--- config.mk ---
export PLATFORM = ihp-sg13g2
export DESIGN_NAME = seq_match_logger
export DESIGN_NICKNAME = d
export VERILOG_FILES = /design/src/rtl/seq_match_logger.sv
export SDC_FILE = /design/constraint.sdc
export NUM_CORES = 1
export LEC_CHECK = 0
export BUFFER_PORTS_ARGS = -buffer_cell sg13g2_buf_2
export CAP_MARGIN = 15
export CORE_MARGIN = 30
export CORE_UTILIZATION = 46
export CTS_BUF_LIST = sg13g2_buf_2 sg13g2_buf_4 sg13g2_buf_8
export DETAILED_ROUTE_END_ITERATION = 8
export PLACE_DENSITY = 0.77
export SLEW_MARGIN = 10
export SYNTH_ARGS = -nofsm -noshare
export SYNTH_HDL_FRONTEND = slang
export SYNTH_SLANG_ARGS = --single-unit
export TNS_END_PERCENT = 10
--- constraint.sdc ---
create_clock -name clk -period 1.2 [get_ports clk]
set_clock_uncertainty 0.05 [all_clocks]
set_input_delay 0.24 -clock clk [delete_from_list [all_inputs] [get_ports clk]]
set_output_delay 0.24 -clock clk [all_outputs]
set_load 0.01 [all_outputs]
--- src/rtl/seq_match_logger.sv ---
// Logs the bit position of every 0110 detector match into a show-ahead FIFO drained by the DSP,
// with a saturating match counter, sticky overflow flag and registered interrupt level.
module seq_match_logger #(
   parameter int unsigned POS_W     = 16,
   parameter int unsigned DEPTH     = 8,
   parameter int unsigned CNT_W     = 8,
   parameter int unsigned IRQ_LEVEL = 4
) (
   input  logic                     clk,
   input  logic                     rst,
   input  logic                     en,
   input  logic                     match_in,
   input  logic                     clr,
   output logic [POS_W-1:0]         pos_data,
   output logic                     pos_valid,
   input  logic                     pos_ready,
   output logic [CNT_W-1:0]         match_count,
   output logic [$clog2(DEPTH):0]   level,
   output logic                     overflow,
   output logic                     irq
);

   localparam int unsigned AW = $clog2(DEPTH);
   localparam int unsigned LW = AW + 1;
   localparam logic [LW-1:0] DepthL = LW'(DEPTH);
   localparam logic [LW-1:0] IrqL   = LW'(IRQ_LEVEL);

   logic [POS_W-1:0] mem_q [DEPTH];
   logic [POS_W-1:0] bit_pos_q, bit_pos_d;
   logic [AW-1:0]    wr_ptr_q, wr_ptr_d, rd_ptr_q, rd_ptr_d;
   logic [LW-1:0]    level_q, level_d;
   logic [CNT_W-1:0] cnt_q, cnt_d;
   logic             ovf_q, ovf_d, irq_q, irq_d;
   logic             push, pop, accept;

   assign pos_valid   = (level_q != '0);
   assign pos_data    = pos_valid ? mem_q[rd_ptr_q] : '0;
   assign match_count = cnt_q;
   assign level       = level_q;
   assign overflow    = ovf_q;
   assign irq         = irq_q;

   always_comb begin
      // clr suppresses this cycle's match and any pop
      push   = en & match_in & ~clr;
      pop    = pos_valid & pos_ready & ~clr;
      accept = push & ((level_q < DepthL) | pop);

      bit_pos_d = bit_pos_q + POS_W'(en);
      wr_ptr_d  = wr_ptr_q + AW'(accept);
      rd_ptr_d  = rd_ptr_q + AW'(pop);
      level_d   = level_q + LW'(accept) - LW'(pop);
      ovf_d     = ovf_q | (push & ~accept);
      cnt_d     = cnt_q;
      if (push && (cnt_q != '1)) cnt_d = cnt_q + CNT_W'(1);

      if (clr) begin
         bit_pos_d = '0;
         wr_ptr_d  = '0;
         rd_ptr_d  = '0;
         level_d   = '0;
         ovf_d     = 1'b0;
         cnt_d     = '0;
      end
      irq_d = ~clr & ((level_d >= IrqL) | ovf_d);
   end

   always_ff @(posedge clk or posedge rst) begin
      if (rst) begin
         bit_pos_q <= '0;
         wr_ptr_q  <= '0;
         rd_ptr_q  <= '0;
         level_q   <= '0;
         cnt_q     <= '0;
         ovf_q     <= 1'b0;
         irq_q     <= 1'b0;
      end else begin
         bit_pos_q <= bit_pos_d;
         wr_ptr_q  <= wr_ptr_d;
         rd_ptr_q  <= rd_ptr_d;
         level_q   <= level_d;
         cnt_q     <= cnt_d;
         ovf_q     <= ovf_d;
         irq_q     <= irq_d;
      end
   end

   // Storage needs no reset: contents are only visible while level is non-zero.
   always_ff @(posedge clk) begin
      if (accept) mem_q[wr_ptr_q] <= bit_pos_q;
   end

endmodule
# After elaboration in Yosys (flattened, before gate mapping)
# Memories as Yosys holds them, arrays and structs flattened.
# Index checks and enable logic that the tools add are counted.
dict set report word_totals {
  inputBits 6
  out_inout_bits 31
  wordCells 42
  regBits 36
  mem_count 1
  ram_bits 128
}
# name depth word_bits read_ports rd_ports_with_merged_regs wr line
set mem_list {}
lappend mem_list {mem_q 8 16 1 0 1 28} ;# logic [POS_W-1:0] mem_q [DEPTH];
dict set report op_classes {
  reduce_logical 3
  n_lt_le_gt_ge 2
  n_eq_ne 1
  n_mux 10
  bitwise_logic 12
  n_addsub 6
}
# op count
set ops {}
lappend ops {{$mux 16} 2}
lappend ops {{$add 16x1->16} 1}
lappend ops {{$mux 8} 2}
lappend ops {{$add 8x1->8 const B} 1}
lappend ops {{$ne 8x8->1 const B} 1}
lappend ops {{$and 1x1->1} 7}
lappend ops {{$add 3x1->3} 2}
lappend ops {{$mux 3} 2}
lappend ops {{$add 4x1->4} 1}
lappend ops {{$ge 4x3->1 const B} 1}
lappend ops {{$lt 4x4->1 const B} 1}
lappend ops {{$mux 4} 1}
lappend ops {{$reduce_bool 4->1} 1}
lappend ops {{$sub 4x1->4} 1}
lappend ops {{$mux 1} 3}
lappend ops {{$or 1x1->1} 3}
lappend ops {{$not 1->1} 2}
lappend ops {{$reduce_bool 2->1} 1}
lappend ops {{$logic_and 1x1->1} 1}

# Logic depth before layout (Yosys ltp)
# Gate-level depths: netlist (run 1).
dict set report depth {
  ltp_word 11
  mapped_depth 8
}

# Least setup slack after synthesis (run 1)
# No wires, ideal clock.
dict set report synth_timing {
  kind {input -> register}
  from {input en}
  to {memory mem_q[7][5]}
  path_slack_ns -0.065
  setup_ns 0.122
  required_time_ns 1.028
  path_stages 8
  t_arrival_ns 1.093
  n_path_buf 4
  path_cell_list {buf_8 > nand2_2 > buf_4 > nor4_2 > and3_1 > buf_8 > buf_16 > mux2_1}
}
dict set report synth_via {
  elab_chain_cells 5
}
# item line
set synth_rtl {}
lappend synth_rtl {{from (decl)} 11} ;# input logic en,
lappend synth_rtl {{$and 1x1->1 (2 in series)} 45} ;# push = en & match_in & ~clr;
lappend synth_rtl {{$and 1x1->1} 47} ;# accept = push & ((level_q < DepthL) | pop);
lappend synth_rtl {{$mux 1} 90} ;# if (accept) mem_q[wr_ptr_q] <= bit_pos_q;
lappend synth_rtl {{$mux 1 (not written as such)} 90}
lappend synth_rtl {{to (decl)} 28}
# Every way passes these cells.

# Worst setup path after layout (run 1)
dict set report layout_timing {
  from {register rd_ptr_q[2]}
  to {output pos_data[8]}
}
dict set report layout_via {
  elab_chain_cells 2
}
# item line
set layout_rtl {}
lappend layout_rtl {{from (decl)} 30} ;# logic [AW-1:0] wr_ptr_q, wr_ptr_d, rd_ptr_q, rd_ptr_d;
lappend layout_rtl {{from (signal assigned)} 80} ;# rd_ptr_q <= rd_ptr_d;
lappend layout_rtl {{$mem_v2 8x16} --}
lappend layout_rtl {{$mux 16} 37} ;# assign pos_data = pos_valid ? mem_q[rd_ptr_q] : '0;
lappend layout_rtl {{to (decl)} 14} ;# output logic [POS_W-1:0] pos_data,
# Every way passes these cells.

==> results.sh, run 1 <==
export IMPL_coreArea_um2=30550
export IMPL_first_pass_iters=4
export IMPL_synth_xor_area_share=0.01828
export IMPL_cts_max_path_buffers=3
export IMPL_drt_metal2_wl_um=13550
export IMPL_start_util=0.4678
export IMPL_dieArea_um2=55820
export IMPL_crit_family="buffers and inverters"
export IMPL_n_antenna_cell=0
export IMPL_r2r_end="mem_q[6][13]"
export IMPL_min_delay_start="clr"
export IMPL_grt_start_max_net_pins=17
export IMPL_path_class="register to primary output"
export IMPL_routed_wl_um=23980
export IMPL_drive_gt1_frac=0.2009
export IMPL_syn_instance_count=601
export IMPL_ys_warn_count=1
export IMPL_antenna_found_initial=0
export IMPL_start_kind="register"
export IMPL_max_freq_mhz=669.7
export IMPL_pre_cts_slack_ns=-0.1652
export IMPL_min_period_ns=1.493
export IMPL_outcome="finished, violations left"
export IMPL_first_global_vias=5476
export IMPL_dr_wl_metal3_um=10270
export IMPL_drv_fanout=1
export IMPL_place_area_um2=16170
export IMPL_clkLatencyLatePin_ns=0.31
export IMPL_cts_made_buffers=49
export IMPL_cts_tree="done"
export IMPL_hold_depth=3
export IMPL_max_vdd_ir_drop_mv=8.303
export IMPL_path_clk_slew_ns=0.03
export IMPL_crit_required_ns=0.91
export IMPL_synth_simple_area_share=0.08761
export IMPL_max_slew_margin=0.8734
export IMPL_arrival_ns=1.20
export IMPL_place_hpwl_um=17270
export IMPL_fin_crit_sh=1.244
export IMPL_grt_pass1_wl_um=37350
export IMPL_synth_mux_area_frac=0.2517
export IMPL_cp_slowest_cell="mux4_1"
export IMPL_pin_count=37
export IMPL_rsz0062_at_grt="yes"
export IMPL_nNetsFinal=880
export IMPL_power_leakage_nw=930.7
export IMPL_synth_cell_types=32
export IMPL_htree_levels=5
export IMPL_finalSetupViolCount=25
export IMPL_port_buffers=36
export IMPL_row_count=46
export IMPL_drc=0
export IMPL_routabilityCongestion=0.4851
export IMPL_crit_chain="buf_16, buf_16, mux4_1, nand2_2, a21oi_2, buf_2"
export IMPL_wl_per_cell_um=27.38
export IMPL_cts_root_buf="buf_8"
export IMPL_cts_sinks=164
export IMPL_drtAntennaViolNets=0
export IMPL_slew_viol_final=0
export IMPL_min_path_type="primary input to register"
export IMPL_r2r_start="level[3]"
export IMPL_fillCellCount=1496
export IMPL_power_w=0.01248
export IMPL_syn2layout_area_growth_pct=23.78
export IMPL_violations="max-fanout violations, negative setup slack"
export IMPL_avgViaCountPerCell=5.656
export IMPL_via_count=4955
export IMPL_critical_path_buf_inv_count=3
export IMPL_overflow=0
export IMPL_die_w_um=236.3
export IMPL_finalHoldViolCount=0
export IMPL_maxCapViolations=0
export IMPL_synth_area_per_cell_um2=23.78
export IMPL_critPathMaxStageDelay_ns=0.22
export IMPL_wl_metal4_um=166
export IMPL_yosysSeqAreaShare=0.5622
export IMPL_powerDensity_nw_per_um2=705.4
export IMPL_netlist_area_um2=14290
export IMPL_synth_comb_area_leader="multiplexers"
export IMPL_grtUsageTotal=0.05901
export IMPL_fin_ws_ns=-0.2932
export IMPL_first_iter_violations=162
export IMPL_r2r_slack_ns=-0.03
export IMPL_die_h_um=236.3
export IMPL_end_kind="primary output"
export IMPL_reg2reg_depth=6
export IMPL_worst_slew_pin_slew_ns=0.3175
export IMPL_synth_compound_area_frac=0.02743
export IMPL_hold_path_end="bit_pos_q[12]"
export IMPL_final_area_um2=17690
export IMPL_ys_ff_latch=164
export IMPL_critPathMaxFanout=7
export IMPL_tapCellCount=0
export IMPL_crit_path_frequent_cell="buf_16"
## kinds of logic (layout without fill, tap and decap cells)
| family | count (synthesis) | after routing |
|---|---|---|
| other | 1 | 128 |
| AND/OR/NAND/NOR | 138 | 138 |
| buffers and inverters | 75 | 223 |
| multiplexers | 163 | 163 |
| AO/OA/AOI/OAI | 42 | 42 |
| flip-flops | 164 | 164 |
| XOR/XNOR | 18 | 18 |
## cell type report
cell class	instances	area, µm²	area share
Sequential cell	164	8038	0.4544
Multi-Input combinational cell	361	5679	0.3211
Timing Repair Buffer	157	1794	0.1014
Clock buffer	49	1156	0.06534
Tie cell	128	929.0	0.05252
Inverter	13	70.76	0.004000
Clock inverter	4	21.77	0.001231
## synth_stat cells
cell type | n | area share
inv_1 | 13 | 0.0050
tiehi | 1 | 0.00051
mux2_1 | 131 | 0.17
nand2_1 | 32 | 0.016
dfrbpq_1 | 164 | 0.56
xnor2_1 | 10 | 0.010
or3_1 | 5 | 0.0044
nand4_1 | 10 | 0.0076
xor2_1 | 8 | 0.0081
nand3_1 | 9 | 0.0057
or2_1 | 1 | 0.00063
nor2b_2 | 1 | 0.00089
buf_4 | 11 | 0.011
nor3_1 | 7 | 0.0044
buf_8 | 6 | 0.0099
a21oi_1 | 29 | 0.018
buf_1 | 38 | 0.019
buf_2 | 6 | 0.0038
a221oi_1 | 2 | 0.0020
mux4_1 | 32 | 0.085
nor4_1 | 8 | 0.0061
nand2b_1 | 17 | 0.011
nor4_2 | 2 | 0.0030
and2_1 | 2 | 0.0013
nor2_1 | 32 | 0.016
buf_16 | 1 | 0.0032
nor2b_1 | 4 | 0.0025
o21ai_1 | 11 | 0.0070
and3_1 | 2 | 0.0018
and4_1 | 3 | 0.0030
or4_1 | 2 | 0.0020
nand2_2 | 1 | 0.00076
## repair_timing
item / CTS / global route
endpoints found under the setup margin: 63 / 99
resized for setup: 22 / 24
setup buffers: 4 / 2
pin swaps: 12 / 9
hold buffers: 0 / 0
## sequential cells by signal (all words and copies together), names as in the netlist
register,cells
overflow,1
match_count,8
level,4
mem_q,128
bit_pos_q,16
wr_ptr_q,3
rd_ptr_q,3
irq,1
## worst register-to-register path, stage by stage (launching register included)
cell	delay, ns
dfrbpq_2	0.20
nor2b_2	0.12
nor4_2	0.12
buf_2	0.13
nand3_1	0.17
buf_4	0.18
mux2_1	0.16
## per-layer routing
| metal | GRT usage | vias up | part of all wire |
|---|---|---|---|
| Metal5 | 0 | - | 0 |
| Metal4 | 0.0003940 | 0 | 0.0069 |
| Metal3 | 0.09257 | 28 | 0.43 |
| Metal2 | 0.1491 | 2203 | 0.56 |
| Metal1 | - | 2724 | - |
## placed cells by master (no fill, tap or decap), types with 3 or more instances in the layout
master,Yosys,final
buf_1,38,67
or3_1,5,5
a21oi_1,29,16
nand3_1,9,9
inv_1,13,17
nand2_1,32,22
buf_8,6,69
nor4_2,2,8
nand4_1,10,10
o21ai_1,11,11
nor3_1,7,7
xnor2_1,10,10
nand2_2,1,11
mux2_1,131,131
buf_4,11,17
a21oi_2,0,13
tiehi,1,128
xor2_1,8,8
buf_16,1,3
dfrbpq_1,164,162
nor2_1,32,32
mux4_1,32,32
nand2b_1,17,16
buf_2,6,50
nor2b_1,4,4
and4_1,3,3
## worst max path at each step
stage	start	depth (start not counted)	slack, ns	end
2_1_floorplan	en	8	-0.06	mem_q[7][5]
3_3_place_gp	match_in	6	-0.17	irq
4_1_cts	rd_ptr_q[2]	6	-0.33	pos_data[8]
6_report	rd_ptr_q[2]	6	-0.29	pos_data[8]
5_1_grt	rd_ptr_q[2]	6	-0.38	pos_data[6]
3_5_place_dp	match_in	6	-0.17	irq
## per-stage QoR
stage / utilization / hold WS [ns] / TNS, ns / cells
6_report: 0.5791 / 0.1740 / -4.288 / 876
5_1_grt: 0.5791 / 0.1851 / -7.348 / 876
4_1_cts: 0.5742 / 0.1584 / -5.004 / 874
3_5_place_dp: 0.5292 / 0.2339 / -10.45 / 817
3_3_place_gp: 0.5292 / 0.2449 / -8.888 / 817
2_1_floorplan: - / 0.2449 / -1.508 / 728
## where the power goes
group / total, W / internal, W / switching (W)
logic: 0.000345 / 0.000151 / 0.000193
clock network: 0.00464 / 0.00299 / 0.00164
registers: 0.00749 / 0.00747 / 0.0000216
(Power assumes the default switching activity.)
==> run 2: changes to the inputs <==
Settings changed: BUFFER_PORTS_ARGS -buffer_cell sg13g2_buf_2 to -buffer_cell sg13g2_buf_4, CORE_UTILIZATION 46 to 50, PLACE_DENSITY 0.77 to 0.82, REMOVE_ABC_BUFFERS from default to 1.
==> run 2 against run 1 <==
  * The flow still finishes with violations (max-fanout violations, negative setup slack)
  * Maximum frequency increased by 1.3%
  * Critical path depth stayed put
  * Worst setup slack better by 0.020 ns
  * Non-clock buffer count decreased by 12
  * First-iteration DRC count rose by 75%
  * Via count grew 7.3%
  * Critical endpoint is now pos_data[5]
  * Largest cell class unchanged
  * Highest routed layer is now Metal5
==> results.sh, run 2 (synthesized netlist as in run 1, its figures left out) <==
export IMPL_outcome="finished, violations left"
export IMPL_violations="max-fanout violations, negative setup slack"
export IMPL_crit_path_frequent_cell="buf_8"
export IMPL_fin_ws_ns=-0.2735
export IMPL_cts_sinks=164
export IMPL_min_path_type="primary input to register"
export IMPL_antenna_found_initial=0
export IMPL_cts_tree="done"
export IMPL_cts_root_buf="buf_8"
export IMPL_critical_path_buf_inv_count=3
export IMPL_htree_levels=5
export IMPL_crit_end="pos_data[5]"
export IMPL_r2r_slack_ns=-0.05
export IMPL_max_slew_margin=0.8810
export IMPL_hold_buffers=0
export IMPL_powerDensity_nw_per_um2=699.4
export IMPL_start_kind="register"
export IMPL_crit_required_ns=0.91
export IMPL_wl_per_cell_um=29.60
export IMPL_coreArea_um2=28020
export IMPL_drtAntennaViolNets=0
export IMPL_place_area_um2=16210
export IMPL_syn2layout_area_growth_pct=24.54
export IMPL_layout_commonest_cell="dfrbpq_1"
export IMPL_fillCellCount=1299
export IMPL_maxCapViolations=0
export IMPL_slew_viol_final=0
export IMPL_drc=0
export IMPL_worst_slew_pin_slew_ns=0.2983
export IMPL_grt_pass1_wl_um=39840
export IMPL_arrival_ns=1.18
export IMPL_min_delay_start="clr"
export IMPL_overflow=0
export IMPL_r2r_end="mem_q[6][7]"
export IMPL_routed_wl_um=25580
export IMPL_n_antenna_cell=0
export IMPL_via_count=5316
export IMPL_dieArea_um2=52470
export IMPL_r2r_start="level[3]"
export IMPL_drv_fanout=1
export IMPL_avgViaCountPerCell=6.153
export IMPL_first_pass_iters=5
export IMPL_worstSetupStartpoint="rd_ptr_q[2]"
export IMPL_cts_max_path_buffers=3
export IMPL_port_buffers=36
export IMPL_grtUsageTotal=0.06625
export IMPL_largest_reg_flops=128
export IMPL_cp_slowest_cell="mux4_1"
export IMPL_die_w_um=229.1
export IMPL_power_w=0.01245
export IMPL_crit_chain="buf_8, buf_8, mux4_1, nand2_2, a21oi_2, buf_4"
export IMPL_end_kind="primary output"
export IMPL_rsz0062_at_grt="yes"
export IMPL_path_clk_slew_ns=0.03
export IMPL_pin_count=37
export IMPL_reg2reg_depth=5
export IMPL_start_util=0.5100
export IMPL_critPathMaxFanout=7
export IMPL_max_freq_mhz=678.7
export IMPL_finalSetupViolCount=51
export IMPL_critPathMaxStageDelay_ns=0.25
export IMPL_min_period_ns=1.474
export IMPL_crit_family="buffers and inverters"
export IMPL_cts_made_buffers=49
export IMPL_routabilityCongestion=0.5013
export IMPL_place_hpwl_um=18390
export IMPL_die_h_um=229.1
export IMPL_clkLatencyLatePin_ns=0.30
export IMPL_power_leakage_nw=770.9
export IMPL_top_register="mem_q"
export IMPL_grt_start_max_net_pins=17
export IMPL_max_vdd_ir_drop_mv=7.292
export IMPL_finalHoldViolCount=0
export IMPL_path_class="register to primary output"
export IMPL_drive_gt1_frac=0.2118
export IMPL_tapCellCount=0
export IMPL_whs_ns=0.04380
export IMPL_final_area_um2=17800
export IMPL_first_global_vias=5699
export IMPL_most_common_layout_cells="dfrbpq_1 (158), mux2_1 (131), tiehi (128), buf_8 (73), buf_1 (58)"
export IMPL_nNetsFinal=868
export IMPL_first_iter_violations=283
export IMPL_cp_depth=6
export IMPL_fin_crit_sh=1.228
export IMPL_row_count=44
[run 2: changes by cell type in the layout (fill, tap and decap cells not counted), moves of 5 or more]
cell,previous run,this run
buf_2,50,18
buf_4,17,42
nand2_1,22,17
buf_1,67,58
nand2_2,11,16
[run 2: worst min-delay path by stage]
stage	endpoint	slack (ns)	cells after the start
after floorplan	bit_pos_q[7]	0.24	1
after global placement	overflow	0.25	2
after detailed placement	overflow	0.25	2
after CTS	wr_ptr_q[1]	0.02	2
after global routing	wr_ptr_q[1]	0.02	2
final	wr_ptr_q[1]	0.04	2
[run 2: repair_timing]
| action | CTS | global route |
|---|---|---|
| setup buffers | 1 | 3 |
| resized for setup | 22 | 42 |
| setup endpoints to repair | 59 | 151 |
| pin swaps | 3 | 12 |
[run 2: worst register-to-register path, stage by stage, from the launching register on]
cell      delay, ns
dfrbpq_2       0.20
nor2b_2        0.11
nor4_2         0.24
nand3_1        0.21
buf_4          0.17
mux2_1         0.15
[run 2: metal layers]
layer   GRT usage  wire length (µm)  vias up
Metal5          0                15        -
Metal4   0.001179               718        2
Metal3     0.1014             10920      139
Metal2     0.1699             13920     2469
Metal1          -                 -     2706
[run 2: power by group]
part,internal (W),total (W),switching (W)
sequential,0.00747,0.00750,0.0000234
clock,0.00299,0.00460,0.00160
combinational,0.000151,0.000352,0.000201
[run 2: per-stage QoR]
stage	setup WS (ns)	utilization	setup TNS, ns	std cells
after floorplan	-0.7149	-	-35.55	666
after global placement	-0.2575	0.5785	-9.104	807
after detailed placement	-0.2905	0.5785	-17.36	807
after CTS	-0.2903	0.6255	-5.665	861
after global routing	-0.3462	0.6351	-10.42	864
final	-0.2735	0.6351	-4.540	864
[run 2: cell type report]
type | count | area [µm²] | area share
clock buffer | 49 | 1156 | 0.06494
clock inverter | 4 | 21.77 | 0.001223
inverter | 13 | 74.39 | 0.004180
multi-input combinational | 361 | 5675 | 0.3189
sequential | 164 | 8045 | 0.4520
tie | 128 | 929.0 | 0.05220
timing repair buffer | 145 | 1896 | 0.1065
==> run 3: changes to the inputs <==
Settings changed: PLACE_DENSITY 0.82 to 0.8.
==> run 3 against run 2 <==
  * Routed wire length fell by 1.6%
  * Combinational power rose by 2%
  * Non-clock buffer count fell by 4
  * Register-to-register slack improved by 0.04 ns
  * The flow still finishes with violations (max-fanout violations, negative setup slack)
  * Power rose by 0.13%
  * Sequential power barely moved
  * Critical path depth did not move
  * Final area rose by 0.12%
  * Sequential cell count did not move
  * First-iteration DRC count fell by 14%
  * Via count fell by 1.9%
  * Critical path type unchanged
  * Sequential share of layout area barely moved
==> results.sh, run 3 (synthesized netlist as in run 1, its figures left out) <==
export IMPL_wl_per_cell_um=29.26
export IMPL_crit_required_ns=0.91
export IMPL_die_h_um=229.1
export IMPL_slew_viol_final=0
export IMPL_power_switching_w=0.001835
export IMPL_outcome="finished, violations left"
export IMPL_clkLatencyLatePin_ns=0.31
export IMPL_die_w_um=229.1
export IMPL_row_count=44
export IMPL_grt_start_max_net_pins=17
export IMPL_most_common_layout_cells="dfrbpq_1 (154), mux2_1 (131), tiehi (128), buf_8 (74), buf_1 (61)"
export IMPL_maxCapViolations=0
export IMPL_dieArea_um2=52470
export IMPL_n_antenna_cell=0
export IMPL_antenna_found_initial=0
export IMPL_power_leakage_nw=780.9
export IMPL_final_area_um2=17820
export IMPL_drtAntennaViolNets=0
export IMPL_fin_crit_sh=1.216
export IMPL_drive_gt1_frac=0.2058
export IMPL_first_pass_iters=5
export IMPL_critPathMaxFanout=8
export IMPL_avgViaCountPerCell=6.064
export IMPL_tapCellCount=0
export IMPL_coreArea_um2=28020
export IMPL_grt_pass1_wl_um=39430
export IMPL_max_vdd_ir_drop_mv=8.600
export IMPL_pin_count=37
export IMPL_whs_ns=0.1897
export IMPL_routed_wl_um=25160
export IMPL_nNetsFinal=864
export IMPL_cts_root_buf="buf_8"
export IMPL_start_util=0.5100
export IMPL_seqCellArea_um2=8052
export IMPL_critPathMaxStageDelay_ns=0.22
export IMPL_p_comb_frac=0.029
export IMPL_via_count=5215
export IMPL_cts_sinks=164
export IMPL_layout_commonest_cell="dfrbpq_1"
export IMPL_path_clk_slew_ns=0.03
export IMPL_routabilityCongestion=0.4987
export IMPL_violations="max-fanout violations, negative setup slack"
export IMPL_min_path_type="primary input to register"
export IMPL_max_slew_margin=0.8839
export IMPL_port_buffers=36
export IMPL_cp_slowest_cell="mux4_1"
export IMPL_p_sw_frac=0.1472
export IMPL_finalSetupViolCount=19
export IMPL_arrival_ns=1.17
export IMPL_place_area_um2=16150
export IMPL_seqPwrFrac=0.601
export IMPL_cts_max_path_buffers=3
export IMPL_overflow=0
export IMPL_top_register="mem_q"
export IMPL_largest_reg_flops=128
export IMPL_end_kind="primary output"
export IMPL_cts_tree="done"
export IMPL_rsz0062_at_grt="yes"
export IMPL_first_iter_violations=242
export IMPL_power_frac_clock=0.370
export IMPL_start_kind="register"
export IMPL_worst_slew_pin_slew_ns=0.2912
export IMPL_cts_made_buffers=49
export IMPL_fillCellCount=1249
export IMPL_max_freq_mhz=685.4
export IMPL_place_hpwl_um=18360
export IMPL_finalHoldViolCount=0
export IMPL_crit_chain="buf_4, buf_16, mux4_1, nand2b_1, a21oi_2, buf_8"
export IMPL_drc=0
export IMPL_first_global_vias=5587
export IMPL_fin_ws_ns=-0.2590
export IMPL_path_class="register to primary output"
export IMPL_powerDensity_nw_per_um2=699.5
export IMPL_multi_input_area_um2=5683
export IMPL_min_period_ns=1.459
export IMPL_htree_levels=5
export IMPL_grtUsageTotal=0.06551
export IMPL_drv_fanout=1
export IMPL_hold_buffers=0
export IMPL_syn2layout_area_growth_pct=24.70
export IMPL_p_int_w=0.01063
export IMPL_setup_tns_ns=-3.567
==> run 3: timing repair <==
item | in CTS | in global routing
setup endpoints to repair | 27 | 142
resized for setup | 33 | 37
pin swaps | 3 | 10
endpoints found under the hold margin | 0 | 0
setup buffers | 2 | 1
cloned | 0 | 0
==> run 3: cell type report <==
cell class,count,area share
Clock buffer,49,0.06486
Multi-Input combinational cell,361,0.3189
Clock inverter,4,0.001222
Sequential cell,164,0.4519
Timing Repair Buffer,141,0.1069
Tie cell,128,0.05213
Inverter,13,0.004073
==> run 3: final timing paths <==
check	from	to	slack [ns]	cells past startpoint
worst min-delay path	clr	overflow	0.19	3
max in group asynchronous	rst	wr_ptr_q[0]	0.62	3
min in group asynchronous	rst	bit_pos_q[6]	0.33	3
worst max-delay path	rd_ptr_q[2]	pos_data[2]	-0.26	6
worst max register to register	level[3]	mem_q[6][6]	-0.01	6
worst min register to register	mem_q[0][8]	mem_q[0][8]	0.27	1
==> run 3: stage by stage <==
| step | total power (W) | util | setup WS (ns) | instances |
|---|---|---|---|---|
| floorplan | 0.007745 | - | -0.7149 | 666 |
| global placement | 0.007865 | 0.5765 | -0.1593 | 805 |
| detailed placement | 0.007876 | 0.5765 | -0.2113 | 805 |
| CTS | 0.01248 | 0.6286 | -0.2768 | 860 |
| global route | 0.01278 | 0.6359 | -0.3391 | 860 |
| finish | 0.01246 | 0.6359 | -0.2590 | 860 |
==> run 3: critical path: cells and delay by family (launching register included) <==
kind	cells	cell delay, ns
AOI/OAI and AO/OA	1	0.08
and+or+nand+nor	1	0.06
muxes	1	0.22
DFF	1	0.21
buffers and inverters	3	0.29
==> run 3: power groups by stage <==
stage                     logic, W  clock network (W)  registers (W)
after floorplan           0.000179                  0        0.00757
after global placement    0.000312                  0        0.00755
after detailed placement  0.000321                  0        0.00755
after CTS                 0.000338            0.00465        0.00749
after global routing      0.000392            0.00489        0.00750
final                     0.000359            0.00461        0.00750
==> run 3: routing by layer <==
metal   up-vias  share of wire  routed length, µm  track usage
Metal3      130           0.42              10590      0.09939
Metal2     2391           0.55              13800       0.1703
Metal5        -              0                  0            0
Metal1     2694              -                  -            -
Metal4        0          0.031                774            0
